### config.mk
export PLATFORM = asap7
export DESIGN_NAME = rtc_hms_core
export DESIGN_NICKNAME = d
export VERILOG_FILES = /design/src/rtl/rtc_hms_core.sv
export SDC_FILE = /design/constraint.sdc
export NUM_CORES = 1
export LEC_CHECK = 0
export BUFFER_PORTS_ARGS = -buffer_cell BUFx4_ASAP7_75t_R
export CORE_ASPECT_RATIO = 1.4
export CORE_MARGIN = 1
export CORE_UTILIZATION = 34
export CORNER = BC
export CTS_BUF_LIST = BUFx8_ASAP7_75t_R
export DETAILED_ROUTE_END_ITERATION = 8
export PLACE_DENSITY = 0.62
export SLEW_MARGIN = 5
export SYNTH_ARGS = -nofsm -noshare
export SYNTH_HDL_FRONTEND = slang
export SYNTH_SLANG_ARGS = --single-unit
### constraint.sdc
# times in ps, capacitances in fF
create_clock -name clk -period 700 [get_ports clk]
set_input_delay 105 -clock clk [delete_from_list [all_inputs] [get_ports clk]]
set_output_delay 105 -clock clk [all_outputs]
set_load 5 [all_outputs]
### src/rtl/rtc_hms_core.sv
`default_nettype none
// ============================================================================
// Module   : rtc_hms_core
// Function : HH:MM:SS time-of-day counter with prescaler, 12/24 h display,
//            and request/acknowledge time load. `RTC_ALARM_EN adds an alarm.
// Revision : 1.0 - initial release
// ============================================================================
module rtc_hms_core #(
    parameter int TICK_DIV = 50_000_000,
    parameter int FIELD_W  = 7
) (
    input  logic               clk,
    input  logic               rst_n,
    input  logic               mode12,
    input  logic               set_req,
    input  logic [FIELD_W-1:0] set_hours,
    input  logic [FIELD_W-1:0] set_minutes,
    input  logic [FIELD_W-1:0] set_seconds,
    output logic               set_ack,
    output logic               set_err,
    output logic [FIELD_W-1:0] hours_disp,
    output logic [FIELD_W-1:0] minutes,
    output logic [FIELD_W-1:0] seconds,
    output logic [FIELD_W-1:0] day_night,
    output logic               sec_tick,
    output logic               day_wrap
`ifdef RTC_ALARM_EN
    ,
    input  logic               alarm_wr,
    input  logic [FIELD_W-1:0] alarm_hours,
    input  logic [FIELD_W-1:0] alarm_minutes,
    input  logic               alarm_on,
    output logic               alarm_ring
`endif
);

    localparam int PRE_W = (TICK_DIV > 2) ? $clog2(TICK_DIV) : 1;

    localparam logic [0:0] ST_IDLE = 1'b0;
    localparam logic [0:0] ST_WAIT = 1'b1;

    localparam logic [PRE_W-1:0]   C_PRE_MAX = PRE_W'(TICK_DIV - 1);
    localparam logic [FIELD_W-1:0] C_HR_MAX  = FIELD_W'(23);
    localparam logic [FIELD_W-1:0] C_MS_MAX  = FIELD_W'(59);
    localparam logic [FIELD_W-1:0] C_12      = FIELD_W'(12);
    localparam logic [FIELD_W-1:0] C_AM      = FIELD_W'(10);
    localparam logic [FIELD_W-1:0] C_PM      = FIELD_W'(11);
    localparam logic [FIELD_W-1:0] C_BLANK   = FIELD_W'(15);

    logic [0:0]         state_q, state_d;
    logic               req_prev_q;
    logic [PRE_W-1:0]   pre_q, pre_d;
    logic [FIELD_W-1:0] hr_q, hr_d, mn_q, mn_d, sc_q, sc_d;
    logic               set_ack_q, set_ack_d, set_err_q, set_err_d;
    logic               sec_tick_q, sec_tick_d, day_wrap_q, day_wrap_d;

    logic w_tick, w_req_rise, w_load_evt, w_fields_ok, w_load_ok;

    assign w_tick      = (pre_q == C_PRE_MAX);
    assign w_req_rise  = set_req & ~req_prev_q;
    assign w_load_evt  = (state_q == ST_IDLE) & w_req_rise;
    assign w_fields_ok = (set_hours <= C_HR_MAX) & (set_minutes <= C_MS_MAX) &
                         (set_seconds <= C_MS_MAX);
    assign w_load_ok   = w_load_evt & w_fields_ok;

    // req_prev_q resets high so a request still held across reset is not a new one
    always_ff @(posedge clk or negedge rst_n) begin
        if (!rst_n) begin
            state_q    <= ST_IDLE;
            req_prev_q <= 1'b1;
        end else begin
            state_q    <= state_d;
            req_prev_q <= set_req;
        end
    end

    always_comb begin
        state_d = state_q;
        case (state_q)
            ST_IDLE: if (w_req_rise) state_d = ST_WAIT;
            ST_WAIT: if (!set_req)   state_d = ST_IDLE;
        endcase
    end

    always_comb begin
        pre_d      = w_tick ? '0 : pre_q + PRE_W'(1);
        hr_d       = hr_q;
        mn_d       = mn_q;
        sc_d       = sc_q;
        set_ack_d  = 1'b0;
        set_err_d  = 1'b0;
        sec_tick_d = 1'b0;
        day_wrap_d = 1'b0;
        if (w_load_ok) begin
            // A load overrides any tick landing on the same edge
            hr_d      = set_hours;
            mn_d      = set_minutes;
            sc_d      = set_seconds;
            pre_d     = '0;
            set_ack_d = 1'b1;
        end else begin
            set_err_d = w_load_evt;
            if (w_tick) begin
                sec_tick_d = 1'b1;
                if (sc_q == C_MS_MAX) begin
                    sc_d = '0;
                    if (mn_q == C_MS_MAX) begin
                        mn_d = '0;
                        if (hr_q == C_HR_MAX) begin
                            hr_d       = '0;
                            day_wrap_d = 1'b1;
                        end else begin
                            hr_d = hr_q + FIELD_W'(1);
                        end
                    end else begin
                        mn_d = mn_q + FIELD_W'(1);
                    end
                end else begin
                    sc_d = sc_q + FIELD_W'(1);
                end
            end
        end
    end

    always_ff @(posedge clk or negedge rst_n) begin
        if (!rst_n) begin
            pre_q      <= '0;
            hr_q       <= '0;
            mn_q       <= '0;
            sc_q       <= '0;
            set_ack_q  <= 1'b0;
            set_err_q  <= 1'b0;
            sec_tick_q <= 1'b0;
            day_wrap_q <= 1'b0;
        end else begin
            pre_q      <= pre_d;
            hr_q       <= hr_d;
            mn_q       <= mn_d;
            sc_q       <= sc_d;
            set_ack_q  <= set_ack_d;
            set_err_q  <= set_err_d;
            sec_tick_q <= sec_tick_d;
            day_wrap_q <= day_wrap_d;
        end
    end

    always_comb begin
        hours_disp = hr_q;
        day_night  = C_BLANK;
        if (mode12) begin
            if (hr_q == '0) begin
                hours_disp = C_12;
            end else if (hr_q > C_12) begin
                hours_disp = hr_q - C_12;
            end
            day_night = (hr_q < C_12) ? C_AM : C_PM;
        end
    end

    assign set_ack  = set_ack_q;
    assign set_err  = set_err_q;
    assign minutes  = mn_q;
    assign seconds  = sc_q;
    assign sec_tick = sec_tick_q;
    assign day_wrap = day_wrap_q;

`ifdef RTC_ALARM_EN
    logic [FIELD_W-1:0] alarm_hr_q, alarm_hr_d, alarm_mn_q, alarm_mn_d;
    logic               ring_q, ring_d;
    logic [5:0]         ring_cnt_q, ring_cnt_d;
    logic               w_alarm_hit;

    assign w_alarm_hit = sec_tick_d & (hr_d == alarm_hr_q) & (mn_d == alarm_mn_q) &
                         (sc_d == '0);

    // Ring lasts for the matching tick plus 59 more, i.e. cleared on the 60th
    always_comb begin
        alarm_hr_d = alarm_wr ? alarm_hours   : alarm_hr_q;
        alarm_mn_d = alarm_wr ? alarm_minutes : alarm_mn_q;
        ring_d     = ring_q;
        ring_cnt_d = ring_cnt_q;
        if (!alarm_on) begin
            ring_d     = 1'b0;
            ring_cnt_d = '0;
        end else if (w_alarm_hit) begin
            ring_d     = 1'b1;
            ring_cnt_d = '0;
        end else if (ring_q && sec_tick_d) begin
            if (ring_cnt_q == 6'd59) begin
                ring_d     = 1'b0;
                ring_cnt_d = '0;
            end else begin
                ring_cnt_d = ring_cnt_q + 6'd1;
            end
        end
    end

    always_ff @(posedge clk or negedge rst_n) begin
        if (!rst_n) begin
            alarm_hr_q <= '0;
            alarm_mn_q <= '0;
            ring_q     <= 1'b0;
            ring_cnt_q <= '0;
        end else begin
            alarm_hr_q <= alarm_hr_d;
            alarm_mn_q <= alarm_mn_d;
            ring_q     <= ring_d;
            ring_cnt_q <= ring_cnt_d;
        end
    end

    assign alarm_ring = ring_q;
`endif

endmodule
`default_nettype wire

==> impl_metrics.py, run 1 <==
metrics = {
    "outcome": {
        "outcome": "completed",
    },
    "grt": {
        "grt_pass1_vias": 3046,
        "grt_max_degree": 54,
        "grt_pass1_wl_mm": 1.44,
        "overflow": 0,
        "grt_usage_pct": 5.99,
    },
    "worst_setup_path": {
        "worstPathMaxFanout": 5,
        "reg2reg_from": "pre_q[0]",
        "crit_type": "primary input to primary output",
        "crit_chain": "BUFx4, INVx1, NOR2x1, AND3x1, INVx1, OAI21x1, BUFx4",
        "cp.arrival_ps": 214,
        "crit_start": "mode12",
        "required_ps": 595,
        "worstSetupEndpointType": "primary output",
        "crit_slowest_cell": "BUFx4",
        "start_kind": "primary input",
        "critPathMaxStageDelay_ps": 24,
    },
    "pwr": {
        "netSwitchingFraction_pct": 36.2,
        "powerDensity_nw_per_um2": 4930,
        "p_int_w": 0.000173,
        "share_seq_of_total_power_pct": 41.2,
        "combPwrFrac_pct": 28.9,
        "p_leak_nw": 27.7,
        "ir_drop_mv": 1.71,
        "power.total_w": 0.000272,
        "power_frac_clock_pct": 29.9,
        "switchingPower_w": 0.0000983,
    },
    "routing": {
        "drt_iter0_drc": 88,
        "drtAntennaViolNets": 0,
        "wl_um": 884,
        "drt-pass1-iter-count": 4,
        "via_count": 3181,
        "routed_via_density": 6.25,
        "drc": 0,
        "wl_per_cell_um": 1.74,
    },
    "timing": {
        "drv_slew": 0,
        "fin_hold_ws_ps": 49.5,
        "finalSetupTns_ps": 0,
        "period_share_pct": 45.6,
        "fmax_ghz": 3.13,
        "rsz0062_at_grt": "false",
        "setup-violations-final": 0,
        "fin_worst_skew_ps": 2.79,
        "worstMarginPinSlew_ps": 125,
        "hold_viol": 0,
        "maxSlewHeadroom_pct": 60.9,
        "min_period_ps": 319,
    },
    "synthesis": {
        "yosys-top-cells-count": "DFFASRHQNx1 (53), INVx1 (32), OR3x1 (22), AND2x2 (21)",
        "synth_warnings": 1,
        "synthAdderAreaFrac_pct": 0,
        "syn_inst": 315,
        "synth_flop_cell": "DFFASRHQNx1",
        "avgSynthCellArea_um2": 0.141,
        "syn_area_um2": 44.4,
        "yosysMostFrequentCell": "DFFASRHQNx1",
        "synth-xor-area-share_pct": 5.79,
        "netlist.top_cell.by_area": "DFFASRHQNx1",
        "synth_top_area_share_pct": 45.3,
        "synth_comb_area_leader": "simple AND/OR/NAND/NOR gates",
        "yosysSeqAreaShare_pct": 45.3,
        "synthArstFlopShare_pct": 100,
        "synth_cell_types": 29,
        "ys_seq_elements": 53,
        "synth.top_cells.by_area": "DFFASRHQNx1 (45%), OAI21x1 (4.5%), OR3x1 (4.3%)",
        "synth_compound_area_share_pct": 14.5,
        "synth-simple-area-share_pct": 27.9,
    },
    "clock_tree": {
        "clk_latency_ps": 39,
        "cts-root-buf": "BUFx8",
        "max-clock-path-buffers": 2,
        "tritoncts": "done",
        "cts_buffers": 5,
        "cts_setup_buffers": 0,
        "cts_hold_buf": 0,
        "post_cts_resized": 0,
        "clkTransAtPathRegs_ps": 16,
        "clock_sinks": 53,
        "cts_max_level": 2,
    },
    "finish": {
        "fin_cells": 509,
        "multi_input_area_um2": 21.4,
        "drive_gt1_share_pct": 31.6,
        "antenna_cells": 0,
        "nets": 435,
        "seq_area_um2": 20.1,
        "syn_to_final_growth_pct": 24.2,
        "n_fill_cell": 633,
    },
    "floorplanning": {
        "io_pins": 57,
        "rows": 49,
        "core_um2": 127,
        "die_height_um": 15.5,
        "die-area_um2": 181,
        "initial_core_util_pct": 34.9,
        "die_x_um": 11.7,
    },
    "placed_design": {
        "dp_hpwl_um": 658,
        "gp_congestion": 0.583,
        "dp_cells": 501,
        "io_buffers": 51,
    },
    "hold_path": {
        "min_path_type": "register to register",
        "hold_start": "pre_q[4]",
    },
    "run": {
        "drv_cap": 0,
    },
}
-- worst paths after layout --
check | endpoint | slack (ps) | cells after the start
worst max-delay path | hours_disp[4] | 381 | 7
worst min-delay path | pre_q[4] | 50 | 2
worst max register to register | seconds[3] | 393 | 6
worst min register to register | pre_q[4] | 50 | 2
max in group asynchronous | req_prev_q | 568 | 1
min in group asynchronous | minutes[1] | 82 | 1
-- power by group through the flow --
stage	clock network, W	logic, W	registers [W]
after floorplan	0	0.0000612	0.000110
after global placement	0	0.0000781	0.000114
after detailed placement	0	0.0000785	0.000114
after CTS	0.0000824	0.0000787	0.000112
after global routing	0.0000861	0.0000820	0.000113
final	0.0000813	0.0000784	0.000112
-- per-layer routing --
layer | wire (µm) | share of wire (%) | global-route usage (%)
M7 | 0 | 0 | 0
M3 | 461 | 52 | 12.9
M4 | 70 | 7.9 | 1.71
M2 | 311 | 35 | 12.4
M5 | 41 | 4.6 | 2.04
M6 | 0 | 0 | 0
-- logic make-up (layout without fill, tap and decap cells) --
family | count (synthesis) | in the layout
DFF | 53 | 53
xor gates and xnor gates | 16 | 16
other | 2 | 58
buffers and inverters | 51 | 91
AOI/OAI and AO/OA | 59 | 59
and+or+nand+nor | 134 | 134
-- worst max-delay path, delay by kind of cell --
kind,cells,cell delay (ps)
buf+inv,4,66
simple gates,2,34
compound gates,1,8
-- placed cells by master, fill, tap and decap left out --
cell type / instances
TIEHIx1: 55
DFFASRHQNx1: 53
BUFx4: 51
INVx1: 32
OR3x1: 22
AND2x2: 21
NAND2x1: 20
AND3x1: 20
OR2x2: 18
AO21x1: 17
OAI21x1: 17
OR4x1: 11
XNOR2x2: 9
OR5x1: 8
OA211x2: 7
XOR2x2: 7
NOR2x1: 6
OA21x2: 6
AO32x1: 6
BUFx8: 5
AND4x1: 4
TIELOx1: 3
AND5x1: 2
OA22x2: 2
AO221x1: 2
NAND3x1: 1
AND2x4: 1
AOI21x1: 1
AO22x1: 1
INVx5: 1
CKINVDCx6p67: 1
CKINVDCx5p33: 1
-- sequential cells by signal, indices dropped and copies added, names as in the netlist --
name,count
minutes,7
seconds,7
sec_tick,1
state_q,1
day_wrap,1
set_ack,1
pre_q,26
set_err,1
req_prev_q,1
hr_q,7
-- final cells by class --
class	count	share of cell area [%]
clock buffer	5	1.59
clock inverter	3	1.40
inverter	32	2.54
multi-input combinational	209	38.8
sequential	53	36.5
tap	98	5.19
tie	58	4.60
timing repair buffer	51	9.45
-- metrics by stage --
stage               worst slack, ps  util (%)  cell area, µm²
global placement                360      42.0            53.5
finish                          381      43.3            55.1
global route                    376      43.3            55.1
floorplan                       404         -            46.8
CTS                             381      43.3            55.1
detailed placement              358      42.0            53.5
No activity file was read; power rests on OpenSTA's default activity.
==> run 2, diff against run 1 <==
--- a/config.mk
+++ b/config.mk
@@ -5,6 +5,7 @@
 export SDC_FILE = /design/constraint.sdc
 export NUM_CORES = 1
 export LEC_CHECK = 0
+export ABC_AREA = 1
 export BUFFER_PORTS_ARGS = -buffer_cell BUFx4_ASAP7_75t_R
 export CORE_ASPECT_RATIO = 1.4
 export CORE_MARGIN = 1
@@ -12,7 +13,7 @@
 export CORNER = BC
 export CTS_BUF_LIST = BUFx8_ASAP7_75t_R
 export DETAILED_ROUTE_END_ITERATION = 8
-export PLACE_DENSITY = 0.62
+export PLACE_DENSITY = 0.61
 export SLEW_MARGIN = 5
 export SYNTH_ARGS = -nofsm -noshare
 export SYNTH_HDL_FRONTEND = slang
==> constraint.sdc (replaced) <==
# times in ps, capacitances in fF
create_clock -name clk -period 320 [get_ports clk]
set_input_delay 48 -clock clk [delete_from_list [all_inputs] [get_ports clk]]
set_output_delay 48 -clock clk [all_outputs]
set_load 5 [all_outputs]
==> run 2 against run 1 <==
Effect of this change: count of clock-buffer cells in the layout stayed put; core utilization is 2.3 points lower; sequential share of layout area is 6.9 points lower; die area is 25% higher.
==> impl_metrics.py, run 2 <==
metrics = {
    "outcome": {
        "outcome": "completed",
    },
    "placed_design": {
        "dp_hpwl_um": 865,
        "io_buffers": 51,
        "gp_congestion": 0.547,
        "dp_cells": 650,
        "post-place-ws_ps": 47.0,
    },
    "routing": {
        "routed_via_density": 5.88,
        "via_count": 3871,
        "drt_iter0_drc": 75,
        "dr_wl_m4_um": 62,
        "wl_m3_um": 616,
        "wl_mm": 1.10,
        "wl_per_cell_um": 1.67,
        "wl_m2_um": 388,
        "drt-pass1-iter-count": 4,
        "drc": 0,
        "drtAntennaViolNets": 0,
        "highest_layer": "M5",
    },
    "timing": {
        "finalSetupTns_ps": 0,
        "fin_hold_ws_ps": 14.0,
        "rsz0062_at_grt": "false",
        "setup-violations-final": 0,
        "maxSlewHeadroom_pct": 67.0,
        "fmax_ghz": 3.80,
        "fin_worst_skew_ps": 3.12,
        "finalWorstSetupSlack_ps": 56.7,
        "worstMarginPinSlew_ps": 106,
        "hold_viol": 0,
        "min_period_ps": 263,
        "drv_slew": 0,
        "period_share_pct": 82.3,
    },
    "finish": {
        "nets": 570,
        "largest_reg_flops": 26,
        "n_fill_cell": 878,
        "antenna_cells": 0,
        "syn_to_final_growth_pct": 18.0,
        "post-route-util_pct": 41.0,
        "drive_gt1_share_pct": 22.0,
        "layout_commonest_cell": "NAND2x1",
        "multi_input_area_um2": 32.7,
        "fin_cells": 658,
        "seq_area_um2": 20.1,
        "largest_register": "pre_q",
        "layout_common_cells": "NAND2x1 (77), NOR2x1 (64), TIEHIx1 (55)",
    },
    "worst_setup_path": {
        "start_kind": "register",
        "crit_type": "register to primary output",
        "crit_slowest_cell": "DFFASRHQNx1",
        "r2r_slack_ps": 64,
        "crit_chain": "NOR2x1, NOR2x1, INVx1, NOR3x1, AO21x1, OR2x2, BUFx4",
        "required_ps": 272,
        "cp.arrival_ps": 215,
        "critPathMaxStageDelay_ps": 56,
        "worstPathMaxFanout": 5,
        "cp_common_cell": "NOR2x1",
        "worstSetupEndpointType": "primary output",
    },
    "clock_tree": {
        "clock_sinks": 53,
        "cts_max_level": 2,
        "cts-root-buf": "BUFx8",
        "tritoncts": "done",
        "cts_setup_buffers": 0,
        "cts_buffers": 5,
        "cts_hold_buf": 0,
        "post_cts_resized": 0,
        "clkTransAtPathRegs_ps": 15,
        "max-clock-path-buffers": 2,
        "clk_latency_ps": 39,
    },
    "run": {
        "drv_cap": 0,
    },
    "floorplanning": {
        "die-area_um2": 226,
        "io_pins": 57,
        "core_um2": 166,
        "initial_core_util_pct": 34.8,
        "rows": 56,
        "die_x_um": 13.0,
        "die_height_um": 17.4,
    },
    "synthesis": {
        "synthArstFlopShare_pct": 100,
        "synth.top_cells.by_area": "DFFASRHQNx1 (35%), NAND2x1 (12%), NOR2x1 (9.7%)",
        "avgSynthCellArea_um2": 0.130,
        "yosysSeqAreaShare_pct": 34.8,
        "ys_seq_elements": 53,
        "synth_top_area_share_pct": 34.8,
        "syn_inst": 445,
        "netlist.top_cell.by_area": "DFFASRHQNx1",
        "yosysMostFrequentCell": "NAND2x1",
        "synth_warnings": 1,
        "syn_area_um2": 57.7,
        "synth_flop_cell": "DFFASRHQNx1",
        "yosys-top-cells-count": "NAND2x1 (77), NOR2x1 (64), DFFASRHQNx1 (53), INVx1 (53)",
        "synth_cell_types": 32,
    },
    "pwr": {
        "netSwitchingFraction_pct": 39.7,
        "power_frac_clock_pct": 23.8,
        "p_int_w": 0.000416,
        "ir_drop_mv": 3.33,
        "switchingPower_w": 0.000274,
        "p_leak_nw": 36.5,
        "share_seq_of_total_power_pct": 38.0,
        "combPwrFrac_pct": 38.3,
        "powerDensity_nw_per_um2": 10100,
    },
    "grt": {
        "grt_usage_pct": 6.03,
        "grt_max_degree": 54,
        "grt_pass1_vias": 3767,
        "overflow": 0,
        "grt_pass1_wl_mm": 1.78,
    },
    "hold_path": {
        "min_path_type": "primary input to register",
    },
}
run 2: cell count changes in the layout (fill, tap and decap cells not counted), sizes merged, moves of 10 or more:
cell | before | now
OR2 | 18 | 2
OR3 | 22 | 0
NAND3 | 1 | 21
NAND2 | 20 | 82
AND2 | 22 | 12
XOR2 | 7 | 17
INV | 33 | 63
AOI21 | 1 | 14
NOR2 | 6 | 67
run 2: final cells by class:
class                   count  area share [%]
clock buffers               5            1.29
clock inverters             3           0.321
inverters                  60            4.09
multi-input cells         312            48.1
flip-flops and latches     53            29.5
well taps                 112            4.80
tie cells                  58            3.73
repair buffers             55            8.17
run 2: metal layers:
| layer | vias up | GRT usage [%] |
|---|---|---|
| M1 | 1544 | - |
| M2 | 2164 | 12.0 |
| M3 | 130 | 13.9 |
| M4 | 33 | 1.62 |
| M5 | 0 | 1.49 |
| M6 | 0 | 0 |
| M7 | - | 0 |
run 2: power by group through the flow:
stage	logic [W]	registers (W)	clock network [W]
after detailed placement	0.000265	0.000266	0
after global placement	0.000263	0.000266	0
after global routing	0.000277	0.000264	0.000174
after CTS	0.000266	0.000262	0.000169
final	0.000264	0.000262	0.000164
after floorplan	0.000214	0.000261	0
run 2: worst paths after layout:
| check | startpoint | endpoint | cells after the start |
|---|---|---|---|
| hold reg to reg | pre_q[22] | pre_q[22] | 1 |
| hold / removal | set_req | req_prev_q | 1 |
| min in group asynchronous | rst_n | pre_q[18] | 1 |
| setup / recovery | hr_q[3] | hours_disp[3] | 7 |
| setup reg to reg | state_q | hr_q[4] | 8 |
| max in group asynchronous | rst_n | req_prev_q | 1 |
run 2: cell families (layout without fill, tap and decap cells):
logic type / after synthesis / count (layout) / synth area share (%)
flops: 53 / 53 / 34.8
compound gates: 65 / 65 / 12.2
simple gates: 228 / 228 / 39.2
xor+xnor: 19 / 19 / 5.28
buf+inv: 78 / 123 / 8.29
other cells: 2 / 58 / 0.152
run 2: metrics by stage:
step	cell area (µm²)	power (W)
floorplan	60.1	0.000475
global placement	66.9	0.000529
detailed placement	66.9	0.000531
CTS	68.0	0.000697
global route	68.0	0.000715
finish	68.0	0.000690
run 2: worst max-delay path: cells and delay by family, from the launching register on:
kind,cells,cell delay (ps)
buffers and inverters,2,36
and+or+nand+nor,4,67
AOI/OAI and AO/OA,1,17
DFF,1,56
==> run 3, diff against run 2 <==
--- a/config.mk
+++ b/config.mk
@@ -13,7 +13,7 @@
 export CORNER = BC
 export CTS_BUF_LIST = BUFx8_ASAP7_75t_R
 export DETAILED_ROUTE_END_ITERATION = 8
-export PLACE_DENSITY = 0.61
+export PLACE_DENSITY = 0.63
 export SLEW_MARGIN = 5
 export SYNTH_ARGS = -nofsm -noshare
 export SYNTH_HDL_FRONTEND = slang
==> constraint.sdc (replaced) <==
# times in ps, capacitances in fF
create_clock -name clk -period 220 [get_ports clk]
set_input_delay 33 -clock clk [delete_from_list [all_inputs] [get_ports clk]]
set_output_delay 33 -clock clk [all_outputs]
set_load 5 [all_outputs]
==> run 3 against run 2 <==
Effect of this change: the flow now finishes with violations (negative setup slack); first-iteration DRC count shrank 4.0%; sequential share of layout area is 1.8 points lower; final area increased by 6.3%; sequential cell count did not move; worst hold slack worse by 9.5 ps; critical path depth stayed put; final cell count is 6.4% higher; largest cell class unchanged; highest routed layer unchanged; sequential power increased by 40%; critical path type unchanged; non-clock buffer count is 42 higher.
==> impl_metrics.py, run 3 (synthesized netlist as in run 2, its figures left out) <==
metrics = {
    "outcome": {
        "outcome": "finished with violations",
        "violations": "negative setup slack",
    },
    "grt": {
        "grt_pass1_wl_mm": 1.91,
        "grt_usage_pct": 6.44,
        "grt_pass1_vias": 4148,
        "grt_max_degree": 54,
        "overflow": 0,
    },
    "clock_tree": {
        "tritoncts": "done",
        "cts_buffers": 5,
        "clkTransAtPathRegs_ps": 16,
        "cts-root-buf": "BUFx8",
        "max-clock-path-buffers": 2,
        "clk_latency_ps": 39,
        "clock_sinks": 53,
        "cts_max_level": 2,
    },
    "finish": {
        "seq_area_um2": 20.1,
        "fin_cells": 700,
        "syn_to_final_growth_pct": 25.4,
        "n_fill_cell": 867,
        "layout_commonest_cell": "NAND2x1",
        "multi_input_area_um2": 33.0,
        "layout_common_cells": "NAND2x1 (77), NOR2x1 (63), TIEHIx1 (55)",
        "largest_reg_flops": 26,
        "largest_register": "pre_q",
        "drive_gt1_share_pct": 28.4,
        "nets": 612,
        "antenna_cells": 0,
    },
    "hold_path": {
        "min_path_type": "primary input to async pin",
    },
    "routing": {
        "wl_mm": 1.14,
        "wl_per_cell_um": 1.63,
        "drc": 0,
        "wl_m2_um": 402,
        "dr_wl_m4_um": 70,
        "drt-pass1-iter-count": 4,
        "wl_m3_um": 641,
        "highest_layer": "M5",
        "routed_via_density": 5.81,
        "drtAntennaViolNets": 0,
        "drt_iter0_drc": 72,
        "via_count": 4066,
    },
    "timing": {
        "setup-violations-final": 3,
        "fmax_ghz": 4.43,
        "worstMarginPinSlew_ps": 126,
        "finalSetupTns_ps": -8.26,
        "drv_slew": 0,
        "hold_viol": 0,
        "fin_hold_ws_ps": 4.54,
        "period_share_pct": 103,
        "finalWorstSetupSlack_ps": -5.73,
        "rsz0062_at_grt": "true",
        "min_period_ps": 226,
        "maxSlewHeadroom_pct": 60.7,
        "fin_worst_skew_ps": 2.45,
    },
    "floorplanning": {
        "rows": 56,
        "core_um2": 166,
        "die-area_um2": 226,
        "die_x_um": 13.0,
        "initial_core_util_pct": 34.8,
        "die_height_um": 17.4,
        "io_pins": 57,
    },
    "worst_setup_path": {
        "worstPathMaxFanout": 3,
        "required_ps": 187,
        "start_kind": "register",
        "crit_type": "register to primary output",
        "crit_slowest_cell": "DFFASRHQNx1",
        "crit_family": "flip-flops",
        "cp.arrival_ps": 193,
        "critPathMaxStageDelay_ps": 47,
        "crit_chain": "NOR2x1, BUFx3, NAND2x1, AO21x2, AO21x1, OR2x2, BUFx6f",
        "worstSetupEndpointType": "primary output",
        "cp.buffers_inverters": 2,
    },
    "pwr": {
        "p_leak_nw": 42.3,
        "ir_drop_mv": 6.05,
        "powerDensity_nw_per_um2": 14500,
    },
    "run": {
        "drv_cap": 0,
    },
    "placed_design": {
        "dp_hpwl_um": 901,
        "io_buffers": 51,
        "dp_cells": 679,
        "gp_congestion": 0.552,
        "post-place-ws_ps": 6.86,
    },
}
run 3: cell type report:
type                    count  share of cell area (%)
multi-input cells         312                    45.6
tie cells                  58                    3.51
inverters                  60                    3.87
clock inverters             3                   0.343
flip-flops and latches     53                    27.8
clock buffers               5                    1.21
well taps                 112                    4.52
repair buffers             97                    13.2
run 3: routing by layer:
layer  track usage (%)  up-vias
M7                   0        -
M6                   0        0
M5                1.49        0
M4                1.59       31
M3                14.8      147
M2                13.1     2260
M1                   -     1628
run 3: final timing paths:
kind	depth (start not counted)	from	slack (ps)	end
setup reg to reg	9	pre_q[0]	7	hr_q[5]
min in group clk	2	set_req	11	req_prev_q
setup / recovery	7	hr_q[2]	-6	hours_disp[3]
max in group asynchronous	1	rst_n	152	req_prev_q
hold / removal	1	rst_n	5	pre_q[17]
hold reg to reg	1	seconds[4]	47	seconds[4]
run 3: repair_timing:
item                                    CTS  global route
endpoints found under the setup margin    4            13
endpoints found under the hold margin     1             0
cloned                                    0             0
setup buffers                             9             3
hold buffers                              1             0
gates resized for setup                  11             1
pin swaps                                 6             4
run 3: per-stage QoR:
step / utilization (%) / instance area (µm²) / power [W]
2_1_floorplan: - / 60.1 / 0.000691
3_3_place_gp: 42.0 / 69.6 / 0.000796
3_5_place_dp: 42.0 / 69.6 / 0.000800
4_1_cts: 43.4 / 72.0 / 0.00105
5_1_grt: 43.6 / 72.3 / 0.00108
6_report: 43.6 / 72.3 / 0.00105
run 3: worst reg2reg max path, stage by stage, from the launching register on:
cell and delay, ps:
DFFASRHQNx1 50, NOR2x1 21, NAND2x2 19, NOR2x1 18
NAND2x1 19, NOR2x2 16, AOI21x1 13, BUFx6f 19
OAI21x1 12, NAND2x1 11
run 3: power breakdown:
group	internal [W]	leakage (nW)	switching [W]
combinational	0.000206	35.7	0.000230
sequential	0.000320	5.70	0.0000481
clock	0.000112	0.940	0.000133
total	0.000637	42.3	0.000411
